--- config.mk ---
export PLATFORM = asap7
export DESIGN_NAME = puf_response_packer
export DESIGN_NICKNAME = d
export VERILOG_FILES = /design/src/rtl/puf_resp_pkg.sv /design/src/rtl/resp_byte_shifter.sv /design/src/rtl/puf_response_packer.sv
export SDC_FILE = /design/constraint.sdc
export NUM_CORES = 1
export LEC_CHECK = 0
export BUFFER_PORTS_ARGS = -buffer_cell BUFx2_ASAP7_75t_R
export CAP_MARGIN = 20
export CORE_ASPECT_RATIO = 1.5
export CORE_MARGIN = 1
export CORE_UTILIZATION = 45
export CORNER = BC
export CTS_BUF_LIST = BUFx16f_ASAP7_75t_R
export DETAILED_ROUTE_END_ITERATION = 8
export GPL_TIMING_DRIVEN = 0
export PLACE_DENSITY_LB_ADDON = 0.2
export SLEW_MARGIN = 15
export SYNTH_ARGS = -nofsm -noshare
export SYNTH_HDL_FRONTEND = slang
export SYNTH_SLANG_ARGS = --single-unit
--- constraint.sdc ---
# times in ps, capacitances in fF
create_clock -name clk -period 800 [get_ports clk]
set_clock_uncertainty 20 [all_clocks]
set_input_delay 120 -clock clk [delete_from_list [all_inputs] [get_ports clk]]
set_output_delay 120 -clock clk [all_outputs]
set_load 2 [all_outputs]
--- src/rtl/puf_resp_pkg.sv ---
// Shared definitions for the PUF response packer.
//   state_t          : packer FSM encoding (idle, collect, flush, done)
//   DefaultMemAddrWidth / DefaultCountWidth : default parameter values
//   RamDepth, ram_depth() : result RAM depth in bytes for a given address width
package puf_resp_pkg;

    typedef enum logic [1:0] {
        StIdle    = 2'd0,
        StCollect = 2'd1,
        StFlush   = 2'd2,
        StDone    = 2'd3
    } state_t;

    localparam int unsigned DefaultMemAddrWidth = 13;
    localparam int unsigned DefaultCountWidth   = 16;

    function automatic int unsigned ram_depth(input int unsigned addr_width);
        return 32'd1 << addr_width;
    endfunction

    localparam int unsigned RamDepth = ram_depth(DefaultMemAddrWidth);

endpackage

--- src/rtl/resp_byte_shifter.sv ---
// Byte assembler for the PUF response packer. Bits enter MSB-first.
// Ports:
//   clk, reset   : clock, synchronous active-high reset
//   clear        : synchronous clear of shift register and bit index (start of run)
//   shift_en     : accept bit_in this cycle
//   bit_in       : incoming response bit
//   byte_next    : byte formed if bit_in is shifted in now (valid when byte_done)
//   byte_done    : this shift completes a byte (8th bit)
//   pad_byte     : pending partial byte left-aligned, zero padded (valid when idx != 0)
module resp_byte_shifter (
    input  logic       clk,
    input  logic       reset,
    input  logic       clear,
    input  logic       shift_en,
    input  logic       bit_in,
    output logic [7:0] byte_next,
    output logic       byte_done,
    output logic [7:0] pad_byte
);

    logic [7:0] shift;
    logic [2:0] idx;

    always_ff @(posedge clk) begin
        if (reset || clear) begin
            shift <= '0;
            idx   <= '0;
        end else if (shift_en) begin
            shift <= {shift[6:0], bit_in};
            // wraps to 0 after the 8th bit, so no explicit byte-boundary clear is needed
            idx   <= idx + 3'd1;
        end
    end

    always_comb begin
        byte_next = {shift[6:0], bit_in};
        byte_done = shift_en && (idx == 3'd7);
        // the k pending bits sit in shift[k-1:0]; move them to the top of the byte
        pad_byte  = shift << (4'd8 - {1'b0, idx});
    end

endmodule

--- src/rtl/puf_response_packer.sv ---
// PUF response packer: collects single-bit responses (valid/ready), packs them
// MSB-first into bytes and writes them to the result RAM, then pulses done.
// Optional macro RESP_ONES_COUNT_EN adds the ones_count output (accepted 1-bits this run).
// Ports:
//   clk, reset     : clock, synchronous active-high reset
//   start          : 1-cycle run request, honoured only when idle
//   num_bits       : number of response bits to collect, sampled with start
//   resp_valid/resp_bit/resp_ready : response bit handshake
//   mem_we/mem_waddr/mem_din       : result RAM write port
//   busy, done     : run in progress, 1-cycle end-of-run pulse
//   bytes_written  : bytes stored this run
//   ones_count     : (RESP_ONES_COUNT_EN only) accepted 1-bits this run
//   overflow       : sticky, bytes dropped because the RAM was full
module puf_response_packer
    import puf_resp_pkg::*;
#(
    parameter int unsigned MEM_ADDR_WIDTH = DefaultMemAddrWidth,
    parameter int unsigned COUNT_WIDTH    = DefaultCountWidth
) (
    input  logic                      clk,
    input  logic                      reset,
    input  logic                      start,
    input  logic [COUNT_WIDTH-1:0]    num_bits,
    input  logic                      resp_valid,
    input  logic                      resp_bit,
    output logic                      resp_ready,
    output logic                      mem_we,
    output logic [MEM_ADDR_WIDTH-1:0] mem_waddr,
    output logic [7:0]                mem_din,
    output logic                      busy,
    output logic                      done,
    output logic [MEM_ADDR_WIDTH:0]   bytes_written,
`ifdef RESP_ONES_COUNT_EN
    output logic [COUNT_WIDTH-1:0]    ones_count,
`endif
    output logic                      overflow
);

    localparam logic [MEM_ADDR_WIDTH-1:0] LastAddr =
        MEM_ADDR_WIDTH'(ram_depth(MEM_ADDR_WIDTH) - 1);
    localparam logic [MEM_ADDR_WIDTH-1:0] AddrOne = MEM_ADDR_WIDTH'(1);
    localparam logic [MEM_ADDR_WIDTH:0]   BwOne   = (MEM_ADDR_WIDTH + 1)'(1);
    localparam logic [COUNT_WIDTH-1:0]    CntOne  = COUNT_WIDTH'(1);

    state_t                    state;
    logic [COUNT_WIDTH-1:0]    num_bits_q;
    logic [COUNT_WIDTH-1:0]    bit_cnt;
    logic [MEM_ADDR_WIDTH-1:0] addr;

    logic                      accept;
    logic                      shift_clear;
    logic [COUNT_WIDTH-1:0]    bit_cnt_next;
    logic                      last_bit;
    logic                      ram_full;
    logic                      wr_req;
    logic [7:0]                wr_data;
    logic [7:0]                byte_next;
    logic [7:0]                pad_byte;
    logic                      byte_done;

    resp_byte_shifter u_shifter (
        .clk       (clk),
        .reset     (reset),
        .clear     (shift_clear),
        .shift_en  (accept),
        .bit_in    (resp_bit),
        .byte_next (byte_next),
        .byte_done (byte_done),
        .pad_byte  (pad_byte)
    );

    always_comb begin
        accept       = (state == StCollect) && resp_valid && resp_ready;
        shift_clear  = (state == StIdle) && start;
        bit_cnt_next = bit_cnt + CntOne;
        last_bit     = (bit_cnt_next == num_bits_q);
        // every byte written this run bumps bytes_written, so its MSB marks a full RAM
        ram_full     = bytes_written[MEM_ADDR_WIDTH];
        wr_req       = 1'b0;
        wr_data      = byte_next;
        if (accept && byte_done) begin
            wr_req = 1'b1;
        end else if (state == StFlush) begin
            wr_req  = 1'b1;
            wr_data = pad_byte;
        end
    end

    always_ff @(posedge clk) begin
        if (reset) begin
            state         <= StIdle;
            num_bits_q    <= '0;
            bit_cnt       <= '0;
            addr          <= '0;
            resp_ready    <= 1'b0;
            mem_we        <= 1'b0;
            mem_waddr     <= '0;
            mem_din       <= '0;
            busy          <= 1'b0;
            done          <= 1'b0;
            bytes_written <= '0;
            overflow      <= 1'b0;
`ifdef RESP_ONES_COUNT_EN
            ones_count    <= '0;
`endif
        end else begin
            mem_we <= 1'b0;
            done   <= 1'b0;

            if (wr_req) begin
                if (ram_full) begin
                    overflow <= 1'b1;
                end else begin
                    mem_we        <= 1'b1;
                    mem_din       <= wr_data;
                    mem_waddr     <= addr;
                    bytes_written <= bytes_written + BwOne;
                    // hold at the last address instead of wrapping onto earlier results
                    if (addr != LastAddr) begin
                        addr <= addr + AddrOne;
                    end
                end
            end

`ifdef RESP_ONES_COUNT_EN
            if (accept && resp_bit) begin
                ones_count <= ones_count + CntOne;
            end
`endif

            unique case (state)
                StIdle: begin
                    if (start) begin
                        num_bits_q    <= num_bits;
                        bit_cnt       <= '0;
                        addr          <= '0;
                        bytes_written <= '0;
                        overflow      <= 1'b0;
                        busy          <= 1'b1;
`ifdef RESP_ONES_COUNT_EN
                        ones_count    <= '0;
`endif
                        if (num_bits == '0) begin
                            state <= StDone;
                        end else begin
                            state      <= StCollect;
                            resp_ready <= 1'b1;
                        end
                    end
                end
                StCollect: begin
                    if (accept) begin
                        bit_cnt <= bit_cnt_next;
                        if (last_bit) begin
                            resp_ready <= 1'b0;
                            state      <= byte_done ? StDone : StFlush;
                        end
                    end
                end
                StFlush: begin
                    state <= StDone;
                end
                StDone: begin
                    done  <= 1'b1;
                    busy  <= 1'b0;
                    state <= StIdle;
                end
                default: begin
                    state <= StIdle;
                end
            endcase
        end
    end

endmodule
--- asap7_excerpts/config.mk ---
# From asap7/config.mk (excerpt)
# A value set with ?= is a default, which the design's own settings replace.
export DONT_USE_CELLS          = *x1p*_ASAP7* *xp*_ASAP7*
export DONT_USE_CELLS          += SDF* ICG*
export MIN_ROUTING_LAYER       ?= M2
export MIN_CLK_ROUTING_LAYER   ?= M4
export MAX_ROUTING_LAYER       ?= M7
--- asap7_excerpts/tech.lef ---
# From asap7/lef/asap7_tech_1x_201209.lef (excerpt)
LAYER M1
  TYPE ROUTING ;
  DIRECTION VERTICAL ;
  PITCH 0.036 ;
  WIDTH 0.018 ;
END M1
LAYER M2
  TYPE ROUTING ;
  DIRECTION HORIZONTAL ;
  WIDTH 0.018 ;
  PITCH 0.045 0.036 ;
END M2
LAYER M3
  TYPE ROUTING ;
  DIRECTION VERTICAL ;
  PITCH 0.036 ;
  WIDTH 0.018 ;
END M3
LAYER M4
  TYPE ROUTING ;
  DIRECTION HORIZONTAL ;
  PITCH 0.048 ;
  WIDTH 0.024 ;
END M4
LAYER M5
  TYPE ROUTING ;
  DIRECTION VERTICAL ;
  PITCH 0.048 ;
  WIDTH 0.024 ;
END M5
LAYER M6
  TYPE ROUTING ;
  DIRECTION HORIZONTAL ;
  PITCH 0.064 ;
  WIDTH 0.032 ;
END M6
LAYER M7
  TYPE ROUTING ;
  DIRECTION VERTICAL ;
  PITCH 0.064 ;
  WIDTH 0.032 ;
  TYPE ROUTING ;
  DIRECTION VERTICAL ;
END M7
# From asap7/lef/asap7sc7p5t_28_R_1x_220121a.lef (excerpt)
SITE asap7sc7p5t
  CLASS CORE ;
  SIZE 0.054 BY 0.270 ;
END asap7sc7p5t
--- asap7_excerpts/setRC.tcl ---
# From asap7/setRC.tcl (excerpt)
# kohm/um and fF/um, for estimates until the routed wires are extracted.
set_layer_rc -layer M2 -resistance 4.62311E-02 -capacitance 1.84542E-01
set_layer_rc -layer M3 -resistance 3.63251E-02 -capacitance 1.53955E-01
set_layer_rc -layer M4 -resistance 2.03083E-02 -capacitance 1.89434E-01
set_layer_rc -layer M5 -resistance 1.93005E-02 -capacitance 1.71593E-01
set_layer_rc -layer M6 -resistance 1.18619E-02 -capacitance 1.76146E-01
set_layer_rc -layer M7 -resistance 1.25311E-02 -capacitance 1.47030E-01
set_wire_rc -signal -resistance 3.23151E-02 -capacitance 1.73323E-01
set_wire_rc -clock -resistance 5.13971E-02 -capacitance 1.44549E-01
--- asap7_excerpts/cells.lib ---
/* Parts of the Liberty data used for synthesis and timing (excerpt, values as in the source). It
   holds, for a selection of cell families, the type with the most total area after synthesis of run
   1. It also covers part of the worst setup path after layout of run 1. Some of that path's arcs
   have their delay table, in full. The other tables are samples, cut to their first index points.
   Units and nominal conditions, the same in each file, are given once. Other cells, attributes and
   tables are omitted. */
/* asap7/lib/NLDM/asap7sc7p5t_INVBUF_RVT_FF_nldm_220122.lib.gz */
library (asap7sc7p5t_INVBUF_RVT_FF_nldm_211120) {
  delay_model : table_lookup;
  capacitive_load_unit (1,ff);
  leakage_power_unit : "1pW";
  time_unit : "1ps";
  voltage_unit : "1V";
  nom_temperature : 0;
  nom_voltage : 0.77;
  operating_conditions (PVT_0P77V_0C) {
    process : 1;
    temperature : 0;
    voltage : 0.77;
  }
  lu_table_template (delay_template_7x7_x1) {
    variable_1 : input_net_transition;
    variable_2 : total_output_net_capacitance;
  }
  cell (BUFx2_ASAP7_75t_R) {
    area : 0.0729;
    pin (Y) {
      direction : output;
      function : "A";
      timing () {
        related_pin : "A";
        timing_sense : positive_unate;
        timing_type : combinational;
        cell_rise (delay_template_7x7_x1) {
          index_1 ("5, 10, 20, 40, 80, 160, 320");
          index_2 ("1.44, 2.88, 5.76, 11.52, 23.04, 46.08, 92.16");
          values ( \
            "12.833, 15.1458, 19.2469, 27.0069, 42.2618, 72.6543, 133.354", \
            "14.375, 16.6819, 20.7855, 28.5441, 43.7948, 74.1835, 134.892", \
            "17.1077, 19.4002, 23.4934, 31.2509, 46.5124, 76.8973, 137.61", \
            "20.8177, 23.184, 27.2907, 35.1222, 50.3904, 80.7705, 141.482", \
            "25.6039, 28.1015, 32.3042, 40.0777, 55.4388, 85.8452, 146.558", \
            "31.6728, 34.398, 38.8072, 46.5747, 61.8341, 92.0182, 152.527", \
            "38.4882, 41.6179, 46.4592, 54.3858, 69.8277, 100.137, 160.306" \
          );
        }
      }
    }
    pin (A) {
      direction : input;
      capacitance : 0.577042;
      rise_capacitance : 0.577042;
      fall_capacitance : 0.576706;
    }
  }
  cell (INVx1_ASAP7_75t_R) {
    area : 0.04374;
    pin (Y) {
      direction : output;
      function : "!A";
      timing () {
        related_pin : "A";
        timing_sense : negative_unate;
        timing_type : combinational;
        cell_fall (delay_template_7x7_x1) {
          index_1 ("5, 10, 20, 40, 80, 160, 320");
          index_2 ("0.72, 1.44, 2.88, 5.76, 11.52, 23.04, 46.08");
          values ( \
            "4.69356, 6.37879, 9.72935, 16.3992, 29.7051, 56.2699, 109.458", \
            "5.91043, 7.93671, 11.3697, 17.9746, 31.2557, 57.8164, 110.967", \
            "7.4414, 10.1602, 14.3589, 21.2492, 34.4354, 61.0358, 114.182", \
            "9.35102, 13.0167, 18.6943, 27.2499, 40.9069, 67.4718, 120.526", \
            "11.6061, 16.525, 24.021, 35.6269, 53.035, 80.1167, 133.667", \
            "14.0438, 20.6049, 30.6629, 45.8437, 69.4384, 104.651, 159.314", \
            "15.9662, 24.7547, 38.2493, 58.9832, 90.5531, 137.12, 207.424" \
          );
        }
      }
    }
    pin (A) {
      direction : input;
      capacitance : 0.683716;
      rise_capacitance : 0.683678;
      fall_capacitance : 0.683716;
    }
  }
}
/* asap7/lib/NLDM/asap7sc7p5t_OA_RVT_FF_nldm_211120.lib.gz */
library (asap7sc7p5t_OA_RVT_FF_nldm_211120) {
  power_lut_template (power_template_7x7_x1) {
    variable_1 : input_transition_time;
    variable_2 : total_output_net_capacitance;
  }
  cell (OA211x2_ASAP7_75t_R) {
    area : 0.11664;
    leakage_power () {
      value : 109.87;
    }
    pin (Y) {
      direction : output;
      function : "(A1 * B * C) + (A2 * B * C)";
      internal_power () {
        related_pin : "C";
        when : "(!A1 * A2 * B)";
        rise_power (power_template_7x7_x1) {
          index_1 ("5, 10");
          index_2 ("1.44, 2.88, 5.76");
          values ( \
            "0.241871, 0.248194, 0.257926", \
            "0.239628, 0.245737, 0.255553" \
          );
        }
      }
    }
    pin (A1) {
      direction : input;
      capacitance : 0.541166;
      rise_capacitance : 0.536639;
      fall_capacitance : 0.541166;
    }
    pin (A2) {
      direction : input;
      capacitance : 0.570419;
      rise_capacitance : 0.570067;
      fall_capacitance : 0.570419;
    }
    pin (B) {
      direction : input;
      capacitance : 0.437017;
      rise_capacitance : 0.437017;
      fall_capacitance : 0.430291;
    }
    pin (C) {
      direction : input;
      capacitance : 0.447261;
      rise_capacitance : 0.447261;
      fall_capacitance : 0.439142;
    }
  }
}
/* asap7/lib/NLDM/asap7sc7p5t_SIMPLE_RVT_FF_nldm_211120.lib.gz */
library (asap7sc7p5t_SIMPLE_RVT_FF_nldm_250407) {
  lu_table_template (delay_template_7x7) {
    variable_1 : input_net_transition;
    variable_2 : total_output_net_capacitance;
  }
  cell (NAND2x1_ASAP7_75t_R) {
    area : 0.08748;
    cell_leakage_power : 73.0228;
    leakage_power () {
      value : 73.0228;
    }
    pin (Y) {
      direction : output;
      function : "(!A) + (!B)";
    }
    pin (A) {
      direction : input;
      capacitance : 1.07898;
      rise_capacitance : 1.07898;
      fall_capacitance : 1.04531;
    }
    pin (B) {
      direction : input;
      capacitance : 1.08055;
      rise_capacitance : 1.07894;
      fall_capacitance : 1.08055;
    }
  }
  cell (OR2x2_ASAP7_75t_R) {
    area : 0.08748;
    pin (Y) {
      direction : output;
      function : "(A) + (B)";
      timing () {
        related_pin : "B";
        timing_sense : positive_unate;
        timing_type : combinational;
        cell_fall (delay_template_7x7) {
          index_1 ("5, 10, 20, 40, 80, 160, 320");
          index_2 ("1.44, 2.88, 5.76, 11.52, 23.04, 46.08, 92.16");
          values ( \
            "16.225, 18.6723, 22.7741, 29.9902, 43.6245, 70.4818, 124.008", \
            "17.7157, 20.1673, 24.2669, 31.485, 45.1278, 71.9987, 125.53", \
            "20.7449, 23.1828, 27.2918, 34.5244, 48.1613, 75.0262, 128.562", \
            "25.3558, 27.8826, 32.067, 39.4018, 53.0628, 79.912, 133.431", \
            "31.7211, 34.3749, 38.662, 46.0449, 59.873, 86.7579, 140.292", \
            "40.5492, 43.4688, 47.965, 55.4839, 69.2089, 96.2105, 149.902", \
            "53.1257, 56.3535, 61.3534, 69.1992, 83.0302, 109.82, 163.451" \
          );
        }
      }
    }
    pin (A) {
      direction : input;
      capacitance : 0.574119;
      rise_capacitance : 0.561511;
      fall_capacitance : 0.574119;
    }
    pin (B) {
      direction : input;
      capacitance : 0.572042;
      rise_capacitance : 0.572042;
      fall_capacitance : 0.571471;
    }
  }
  cell (XNOR2x2_ASAP7_75t_R) {
    area : 0.16038;
    cell_leakage_power : 154.365;
    leakage_power () {
      value : 154.365;
    }
    pin (Y) {
      direction : output;
      function : "(A * B) + (!A * !B)";
    }
    pin (A) {
      direction : input;
      capacitance : 1.08224;
      rise_capacitance : 1.07583;
      fall_capacitance : 1.08224;
    }
    pin (B) {
      direction : input;
      capacitance : 1.01434;
      rise_capacitance : 1.01434;
      fall_capacitance : 0.918217;
    }
  }
}
/* asap7/lib/NLDM/asap7sc7p5t_SEQ_RVT_FF_nldm_220123.lib */
library (asap7sc7p5t_SEQ_RVT_FF_nldm_220123) {
  power_lut_template (passive_power_template_7x1) {
    variable_1 : input_transition_time;
  }
  cell (DFFHQNx1_ASAP7_75t_R) {
    area : 0.2916;
    leakage_power () {
      value : 150.698;
    }
    pin (QN) {
      direction : output;
      function : "IQN";
    }
    pin (CLK) {
      direction : input;
      capacitance : 0.52201;
      rise_capacitance : 0.517449;
      fall_capacitance : 0.52201;
      internal_power () {
        when : "(!D * !QN)";
        fall_power (passive_power_template_7x1) {
          index_1 ("5, 10");
          values ( \
            "0.729938, 0.724046" \
          );
        }
      }
    }
    pin (D) {
      direction : input;
      capacitance : 0.62135;
      rise_capacitance : 0.62135;
      fall_capacitance : 0.619256;
    }
    ff (IQN,IQNN) {
      clocked_on : "CLK";
      next_state : "!D";
    }
  }
}
Use of the excerpt's cells after synthesis of run 1
{"cell_type": "DFFHQNx1", "count": 97, "total_area_um2": 28.285}
{"cell_type": "OA211x2", "count": 50, "total_area_um2": 5.832}
{"cell_type": "NAND2x1", "count": 49, "total_area_um2": 4.287}
{"cell_type": "XNOR2x2", "count": 23, "total_area_um2": 3.689}
{"cell_type": "INVx1", "count": 76, "total_area_um2": 3.324}
{"cell_type": "BUFx2", "count": 34, "total_area_um2": 2.479}
{"cell_type": "OR2x2", "count": 21, "total_area_um2": 1.837}
{"cell_type": "other types (24)", "count": 232, "total_area_um2": 24.319}
{"cell_type": "all cells", "count": 582, "total_area_um2": 74.052}

Worst setup path after layout of run 1, arc by arc
Loads are pin plus wire capacitance. Wire resistance can move a delay away from a plain table lookup.
{"block": "layout_path_start", "path_type": "in2reg", "input_arrival_ps": 120.0}
{"cell_type": "BUFx2", "arc": "A to Y", "edge_in_out": "rise to rise", "wire_delay_in_ps": 0.1, "input_slew_ps": 0.2, "fanout": 2, "load_fF": 1.49, "arc_delay_ps": 11.4}
{"cell_type": "INVx1", "arc": "A to Y", "edge_in_out": "rise to fall", "wire_delay_in_ps": 0.1, "input_slew_ps": 7.7, "fanout": 1, "load_fF": 0.56, "arc_delay_ps": 4.9}
{"cell_type": "OR5x1", "arc": "D to Y", "edge_in_out": "fall to fall", "wire_delay_in_ps": 0.0, "input_slew_ps": 5.2, "fanout": 3, "load_fF": 2.36, "arc_delay_ps": 37.4}
{"cell_type": "AO21x1", "arc": "A2 to Y", "edge_in_out": "fall to fall", "wire_delay_in_ps": 0.2, "input_slew_ps": 20.7, "fanout": 1, "load_fF": 0.76, "arc_delay_ps": 17.7}
{"cell_type": "BUFx3", "arc": "A to Y", "edge_in_out": "fall to fall", "wire_delay_in_ps": 0.1, "input_slew_ps": 8.3, "fanout": 9, "load_fF": 7.65, "arc_delay_ps": 18.7}
{"cell_type": "OR5x1", "arc": "D to Y", "edge_in_out": "fall to fall", "wire_delay_in_ps": 0.5, "input_slew_ps": 16.9, "fanout": 5, "load_fF": 4.54, "arc_delay_ps": 45.8}
{"cell_type": "OR4x1", "arc": "D to Y", "edge_in_out": "fall to fall", "wire_delay_in_ps": 0.9, "input_slew_ps": 33.2, "fanout": 3, "load_fF": 3.29, "arc_delay_ps": 38.0}
{"cell_type": "OR2x2", "arc": "B to Y", "edge_in_out": "fall to fall", "wire_delay_in_ps": 0.2, "input_slew_ps": 23.7, "fanout": 1, "load_fF": 1.53, "arc_delay_ps": 21.7}
{"cell_type": "AOI21x1", "arc": "A2 to Y", "edge_in_out": "fall to rise", "wire_delay_in_ps": 0.2, "input_slew_ps": 8.6, "fanout": 1, "load_fF": 0.66, "arc_delay_ps": 8.2}
{"block": "layout_path_end", "arrival_time_ps": 326.3, "required_time_ps": 808.2, "slack_ps": 481.9}

==> flow_summary.ini, run 1 <==
[layout]
area_growth_pct = 16.0
regArea_um2 = 28.3
final_cell_area_um2 = 85.9
multi_input_area_um2 = 39.8
drive_gt1_frac = 0.381
nets = 673
nFillCells = 852
layout.cells.non_filler = 771
antenna_cells = 0

[routing]
drc = 0
routedWlPerCell_um = 2.04
totalWireLength_um = 1570
wl_m2_um = 553
route.antenna.remaining_nets = 0
vias = 5282
first_pass_iters = 4
drt-initial-drc-count = 95
avgViaCountPerCell = 6.85
dr_wl_m3_um = 891
m4_length_um = 84

[placed_design]
port-buffer-count = 59
dpl_cell_area_um2 = 81.7
dp_hpwl_um = 1210
dp_cells = 755
place_congestion = 0.521

[cts]
clkLatencyLatePin_ps = 39
path_clk_slew_ps = 11
root_buffer = BUFx16f
cts_hold_buf = 0
htreeDepth = 3
postCtsSetupBuffers = 0
ctsLongestPathBuffers = 2
cts_resized = 0
cts_tree = done
numCtsBuffers = 9
clock-sinks = 97

[synthesis]
synth_seq_cells = 97
synth.area.top_cells = DFFHQNx1, OA211x2, NAND2x1, XNOR2x2, OR3x1
synth.largest_area_cell = DFFHQNx1
synth_nets = 603
yosysSeqAreaShare = 0.382
synth.distinct_cells = 31
synth.top_cell.area_share = 0.382
netlist_instances = 582
synth_area_um2 = 74.1
syn_area_per_cell_um2 = 0.127
synth-warning-count = 1
ys.flop_type = DFFHQNx1
synth-async-reset-ratio = 0
yosysMostFrequentCell = DFFHQNx1
synth_common_cells = DFFHQNx1, INVx1, OA211x2

[pwr]
p_total_mw = 0.457
cellPowerDensity_nw_per_um2 = 5320
ir_drop_mv = 2.57
p_leak_nw = 56.7

[run]
timing.max_cap.violations = 0

[global_route]
grt_util_all_layers = 0.0885
grt_max_degree = 18
grt_pass1_wl_um = 2510
grt_pass1_vias = 5144
gr-total-overflow = 0

[sta]
finalCriticalPeriod_ps = 318
rsz0062_at_grt = false
hold_slack_ps = 19.6
slew_headroom = 0.811
worst_pin_slew_ps = 60.5
slew_viol_final = 0
fmax_ghz = 3.14
min_period_over_period = 0.398
tns_ps = 0
hold_viol = 0
finalSetupViolations = 0

[worst_setup_path]
crit_top_cell = OR5x1
crit_fanout = 9
end_kind = flop
path_cells = BUFx2 -> INVx1 -> OR5x1 -> AO21x1 -> BUFx3 -> OR5x1 -> OR4x1 -> OR2x2 -> AOI21x1
cp_slowest_cell = OR5x1
cp-start-kind = primary input
path_class = in2reg
slowest_delay_ps = 46
worstPathArrival_ps = 326
cp.required_ps = 808
path_delay_family = simple AND/OR/NAND/NOR gates
path_buf_inv = 3

[floorplan]
start_util = 0.462
coreArea_um2 = 160
rows = 57
die_h_um = 17.7
die_w_um = 12.5
io_pins = 61
fp.dieArea_um2 = 221

[outcome]
outcome = completed

[hold_path]
hp-class = reg2reg
worst paths after layout:
check	end	start	depth (start not counted)	slack (ps)
worst max-delay path	bytes_written[13]	resp_valid	9	482
worst min-delay path	bytes_written[13]	bytes_written[13]	1	20
worst max register to register	bytes_written[13]	u_shifter.idx[1]	8	496
worst min register to register	bytes_written[13]	bytes_written[13]	1	20
state kept, by name (all words and copies together), names as in the netlist:
name	count
addr	13
bit_cnt	16
busy	1
bytes_written	14
done	1
mem_din	8
mem_waddr	13
mem_we	1
num_bits_q	16
overflow	1
resp_ready	1
state	2
u_shifter.idx	3
u_shifter.shift	7
metal layers:
layer,track usage,part of all wire
M7,0,0
M6,0,0
M5,0.0303,0.029
M4,0.0201,0.053
M3,0.204,0.57
M2,0.170,0.35
worst reg2reg max path: stages (launching register included):
cell and delay [ps]:
DFFHQNx1 48, OR3x1 34, OR5x1 41, AO21x1 18
BUFx3 19, OR5x1 46, OR4x1 39, OR2x2 22
AOI21x1 8
power by group:
part / internal [mW] / switching [mW]
clock: 0.129 / 0.0827
combinational: 0.0238 / 0.0251
sequential: 0.191 / 0.00465
per-stage QoR:
stage | util | setup WS [ps]
2_1_floorplan | - | 466
3_3_place_gp | 0.509 | 442
3_5_place_dp | 0.509 | 440
4_1_cts | 0.536 | 483
5_1_grt | 0.536 | 477
6_report | 0.536 | 482
cell type report:
| class | instances | share of cell area |
|---|---|---|
| multi-input cells | 373 | 0.463 |
| flip-flops and latches | 97 | 0.329 |
| repair buffers | 59 | 0.0501 |
| clock buffers | 11 | 0.0411 |
| inverters | 76 | 0.0387 |
| well taps | 114 | 0.0387 |
| plain buffers | 36 | 0.0309 |
| clock inverters | 5 | 0.00815 |
kinds of logic (layout without fill, tap and decap cells):
family / after synthesis / count (layout) / synth area share
AOI/OAI and AO/OA: 149 / 149 / 0.234
xor gates and xnor gates: 27 / 27 / 0.0587
buffers and inverters: 112 / 187 / 0.0807
DFF: 97 / 97 / 0.382
and+or+nand+nor: 197 / 197 / 0.244
cells in the final DEF (no fill, tap or decap), types with 17 or more instances in the layout:
| cell type | synthesis | final |
|---|---|---|
| AND3x1 | 27 | 27 |
| INVx1 | 76 | 76 |
| OR3x1 | 40 | 40 |
| OR4x1 | 17 | 17 |
| NAND2x1 | 49 | 49 |
| OAI21x1 | 17 | 17 |
| BUFx2 | 34 | 93 |
| AND2x2 | 18 | 18 |
| OR2x2 | 21 | 21 |
| OA21x2 | 20 | 20 |
| XNOR2x2 | 23 | 23 |
| AO21x1 | 29 | 29 |
| DFFHQNx1 | 97 | 97 |
| OA211x2 | 50 | 50 |
No activity file was read; power rests on OpenSTA's default activity.
==> inputs of run 2 (changes only) <==
--- a/config.mk
+++ b/config.mk
@@ -5,6 +5,7 @@
 export SDC_FILE = /design/constraint.sdc
 export NUM_CORES = 1
 export LEC_CHECK = 0
+export ABC_AREA = 1
 export BUFFER_PORTS_ARGS = -buffer_cell BUFx2_ASAP7_75t_R
 export CAP_MARGIN = 20
 export CORE_ASPECT_RATIO = 1.5
==> constraint.sdc (replaced) <==
# times in ps, capacitances in fF
create_clock -name clk -period 320 [get_ports clk]
set_clock_uncertainty 20 [all_clocks]
set_input_delay 48 -clock clk [delete_from_list [all_inputs] [get_ports clk]]
set_output_delay 48 -clock clk [all_outputs]
set_load 2 [all_outputs]
==> run 2 against run 1 <==
Effect of this change: sequential share of layout area shrank 2.9 points; area after synthesis grew 13%; worst setup slack lost 450 ps; non-clock buffer count shrank 9; combinational power grew to 3.4 times the previous value; critical path depth grew 1; wire length grew 15%; cell count grew 15%; global-route usage grew 0.30 points; total power grew 150%.
==> flow_summary.ini, run 2 <==
[outcome]
outcome = completed

[routing]
wl_m2_um = 618
drt-initial-drc-count = 135
vias = 5871
avgViaCountPerCell = 6.60
m4_length_um = 98
first_pass_iters = 2
totalWireLength_um = 1810
routedWlPerCell_um = 2.03
drc = 0
route.antenna.remaining_nets = 0
dr_wl_m3_um = 1040
routed.top_layer = M5

[cts]
ctsLongestPathBuffers = 2
cts_resized = 0
htreeDepth = 3
postCtsSetupBuffers = 0
cts_tree = done
cts_hold_buf = 0
root_buffer = BUFx16f
clock-sinks = 98
clkLatencyLatePin_ps = 40
numCtsBuffers = 9
path_clk_slew_ps = 11

[sta]
tns_ps = 0
hold_viol = 0
slew_headroom = 0.794
min_period_over_period = 0.900
finalCriticalPeriod_ps = 288
rsz0062_at_grt = false
finalSetupViolations = 0
fmax_ghz = 3.47
slew_viol_final = 0
worst_pin_slew_ps = 65.9

[synthesis]
yosysSeqAreaShare = 0.343
synth.top_cell.area_share = 0.343
synth_area_um2 = 83.4
synth.area.top_cells = DFFHQNx1, OA21x2, NOR2x1, INVx1, NAND2x1
synth.distinct_cells = 36
synth.largest_area_cell = DFFHQNx1
ys.flop_type = DFFHQNx1
synth-warning-count = 1
yosysMostFrequentCell = INVx1
syn_area_per_cell_um2 = 0.120
synth-async-reset-ratio = 0
synth_common_cells = INVx1, DFFHQNx1, OA21x2
synth_nets = 713
netlist_instances = 692
synth_seq_cells = 98

[global_route]
grt_pass1_vias = 5801
grt_util_all_layers = 0.0915
grt_pass1_wl_um = 2860
grt_max_degree = 17
gr-total-overflow = 0

[placed_design]
dpl_cell_area_um2 = 91.2
dp_hpwl_um = 1430
place_congestion = 0.551
port-buffer-count = 59

[hold_path]
holdPathStages = 2
hp-class = in2reg
hp-start = num_bits[15]

[worst_setup_path]
crit_fanout = 10
end_kind = flop
path_class = reg2reg
cp.required_ps = 328
reg2regPathDepth = 10
r2r_start = state[1]
cp-start-kind = flop
crit_start = state[1]
worstPathArrival_ps = 296

[floorplan]
fp.dieArea_um2 = 245
die_h_um = 18.7
die_w_um = 13.1
io_pins = 61
start_util = 0.457
coreArea_um2 = 182
rows = 61

[layout]
layout_commonest_cell = INVx1
antenna_cells = 0
top_regs = bit_cnt (16), num_bits_q (16), bytes_written (14)
nets = 783
area_growth_pct = 14.0
final_cell_area_um2 = 95.1
final_cell_mix = INVx1, DFFHQNx1, BUFx2
drive_gt1_frac = 0.335
nFillCells = 986

[pwr]
p_leak_nw = 59.8
ir_drop_mv = 5.04
cellPowerDensity_nw_per_um2 = 11900

[run]
timing.max_cap.violations = 0
[run 2: cell families after synthesis]
| logic type | count (synthesis) | share of synthesized area |
|---|---|---|
| flops | 98 | 0.343 |
| buf+inv | 152 | 0.0928 |
| compound gates | 197 | 0.256 |
| xor+xnor | 10 | 0.0194 |
| simple gates | 235 | 0.289 |
[run 2: final timing paths]
check | endpoint | slack [ps]
setup reg to reg | mem_waddr[6] | 32
hold / removal | num_bits_q[15] | 4
setup / recovery | mem_waddr[6] | 32
hold reg to reg | mem_waddr[2] | 16
[run 2: report_power, final]
| group | switching [mW] | total, mW | internal [mW] |
|---|---|---|---|
| Clock | 0.200 | 0.466 | 0.267 |
| Combinational | 0.0932 | 0.166 | 0.0724 |
| Sequential | 0.0132 | 0.502 | 0.489 |
[run 2: through the flow]
step	hold WS (ps)	setup WS [ps]	utilization	total power, mW	instances
after detailed placement	16.2	34.8	0.500	0.681	873
after floorplan	14.3	57.1	-	0.648	692
after global routing	0.206	19.0	0.521	1.16	889
after CTS	3.92	35.8	0.521	1.14	889
final	4.20	32.0	0.521	1.13	889
after global placement	16.2	35.1	0.500	0.681	873
[run 2: metal layers]
metal  up-vias  global-route usage
M4          41              0.0199
M5           0              0.0239
M1        2383                   -
M7           -                   0
M6           0                   0
M2        3225               0.173
M3         222               0.222
[run 2: critical path: stages, from the launching register on]
cell,delay [ps]
DFFHQNx1,51
INVx1,19
NOR2x2,17
AND2x2,22
AND3x1,25
OA21x2,28
BUFx4f,24
INVx2,9
BUFx3,22
AO21x1,21
AOI21x1,10
[run 2: cell type report]
type	count	area [um2]	area share
sequential	98	28.6	0.301
clock inverter	7	0.948	0.00997
tap	122	3.56	0.0374
inverter	125	5.57	0.0586
buffer	27	2.17	0.0228
clock buffer	9	2.89	0.0304
multi-input combinational	442	47.1	0.495
timing repair buffer	59	4.30	0.0452
==> inputs of run 3 (changes only) <==
--- a/config.mk
+++ b/config.mk
@@ -19,4 +19,6 @@
 export SLEW_MARGIN = 15
 export SYNTH_ARGS = -nofsm -noshare
 export SYNTH_HDL_FRONTEND = slang
+export SYNTH_HIERARCHICAL = 1
+export SYNTH_MINIMUM_KEEP_SIZE = 0
 export SYNTH_SLANG_ARGS = --single-unit
==> run 3 against run 2 <==
Effect of this change: sequential power about the same; synthesized cell count decreased by 1.9%; clock-buffer cell count increased by 1; die area decreased by 1.8%; critical endpoint is now bytes_written[10]; critical path type unchanged.
==> flow_summary.ini, run 3 <==
[cts]
cts_tree = done
path_clk_slew_ps = 12
clock-sinks = 98
ctsLongestPathBuffers = 2
numCtsBuffers = 9
root_buffer = BUFx16f
clkLatencyLatePin_ps = 43
htreeDepth = 3

[synthesis]
synth_seq_cells = 98
yosysMostFrequentCell = INVx1
synth.top_cell.area_share = 0.350
synth_common_cells = INVx1, DFFHQNx1, OA21x2
ys.flop_type = DFFHQNx1
synth-warning-count = 33
synth.area.top_cells = DFFHQNx1, OA21x2, NAND2x1, NOR2x1, INVx1
netlist_instances = 679
synth-async-reset-ratio = 0
yosysSeqAreaShare = 0.350
synth_nets = 700
syn_area_per_cell_um2 = 0.120
synth.distinct_cells = 36
synth.largest_area_cell = DFFHQNx1
synth_area_um2 = 81.7

[layout]
nets = 780
top_regs = bit_cnt (16), num_bits_q (16), bytes_written (14)
layout_commonest_cell = INVx1
area_growth_pct = 16.5
antenna_cells = 0
final_cell_mix = INVx1, DFFHQNx1, OA21x2
final_cell_area_um2 = 95.1
drive_gt1_frac = 0.406
multi_input_area_um2 = 44.6
nFillCells = 937
regArea_um2 = 28.6

[floorplan]
fp.dieArea_um2 = 241
die_h_um = 18.5
die_w_um = 13.0
io_pins = 61
coreArea_um2 = 178
start_util = 0.460
rows = 60

[global_route]
grt_pass1_vias = 5472
grt_pass1_wl_um = 2620
m4_usage = 0.0190
grt_util_all_layers = 0.0852
grt_max_degree = 19
grt.busiest_layer = M3
grt.m3_usage = 0.188
use_m2 = 0.176
gr-total-overflow = 0

[worst_setup_path]
end_kind = flop
worstPathArrival_ps = 320
crit_fanout = 10
cp-start-kind = flop
cp.required_ps = 333
path_class = reg2reg

[pwr]
ir_drop_mv = 6.78
p_total_mw = 1.18
cellPowerDensity_nw_per_um2 = 12400
p_leak_nw = 63.6

[sta]
worst_pin_slew_ps = 61.9
rsz0062_at_grt = false
hold_viol = 0
min_period_over_period = 0.962
finalCriticalPeriod_ps = 308
slew_viol_final = 0
fmax_ghz = 3.25
finalSetupViolations = 0
slew_headroom = 0.806
hold_slack_ps = 2.10

[run]
timing.max_cap.violations = 0

[routing]
totalWireLength_um = 1630
route.antenna.remaining_nets = 0
first_pass_iters = 3
avgViaCountPerCell = 6.38
drc = 0
routedWlPerCell_um = 1.84
vias = 5640
drt-initial-drc-count = 113

[placed_design]
port-buffer-count = 60
dp_hpwl_um = 1260
dpl_cell_area_um2 = 89.9
place_congestion = 0.546

[outcome]
outcome = completed

[hold_path]
hp-class = in2reg
-- run 3: changes by cell type in the layout (fill, tap and decap cells not counted), sizes merged, moves of 7 or more --
cell,previous run,this run
AO21,36,17
AO32,14,6
AOI21,34,18
BUF,95,116
INV,130,119
NAND2,63,72
NAND3,21,5
OA21,74,89
OA211,6,13
OR4,3,10
XOR2,9,20
-- run 3: routing by layer --
layer / wire (um) / vias to the layer above / share of wire
M7: 0 / - / 0
M6: 0 / 0 / 0
M5: 53 / 0 / 0.033
M4: 96 / 45 / 0.059
M3: 877 / 220 / 0.54
M2: 601 / 3053 / 0.37
M1: - / 2322 / -
-- run 3: area by class of cell --
cell class              instances  share of cell area
clock inverters                 6              0.0133
inverters                     116              0.0555
tie cells                       1            0.000460
clock buffers                  10              0.0337
well taps                     120              0.0368
repair buffers                 70              0.0552
plain buffers                  36              0.0354
flip-flops and latches         98               0.300
multi-input cells             427               0.469
-- run 3: critical path, stage by stage (launching register included) --
cell      delay, ps
DFFHQNx1         39
BUFx6f           15
INVx4             5
NOR2x2            8
INVx3             8
NOR2x2           12
BUFx12f          17
INVx5             6
OR4x1            26
INVx1            11
AO21x2           21
NAND2x2          15
BUFx6f           21
NOR2x2            8
AND4x1           25
AND3x1           19
OA21x2           16
-- run 3: logic make-up (layout without fill, tap and decap cells) --
family	Yosys count	in the layout	synth area share
flip-flops	98	98	0.350
buffers and inverters	153	238	0.104
other	1	1	0.000535
XOR/XNOR	21	21	0.0412
AO/OA/AOI/OAI	176	176	0.231
AND/OR/NAND/NOR	230	230	0.273
-- run 3: final timing paths --
kind,from,endpoint,slack [ps],cells past startpoint
worst min register to register,addr[9],addr[9],25,1
worst max-delay path,state[1],bytes_written[10],12,16
worst max register to register,state[1],bytes_written[10],12,16
worst min-delay path,resp_bit,u_shifter/shift[0],2,2
-- run 3: what timing repair did --
action | 4_1_cts | 5_1_grt
resized for setup | 1 | 0
pin swaps | 2 | 2
cloned | 0 | 0
setup buffers | 6 | 4
hold buffers | 0 | 0
endpoints found under the setup margin | 38 | 13
-- run 3: metrics by stage --
| stage | std cells | worst slack, ps | utilization | TNS (ps) |
|---|---|---|---|---|
| final | 884 | 12.3 | 0.536 | 0 |
| after global routing | 884 | 4.26 | 0.536 | 0 |
| after CTS | 881 | 0.573 | 0.535 | 0 |
| after detailed placement | 859 | -32.4 | 0.506 | -735 |
| after global placement | 859 | -31.6 | 0.506 | -716 |
| after floorplan | 679 | -3.79 | - | -6.94 |
-- run 3: power by group --
| part | switching (mW) | internal, mW |
|---|---|---|
| sequential | 0.0100 | 0.489 |
| combinational | 0.0856 | 0.0763 |
| clock | 0.216 | 0.299 |
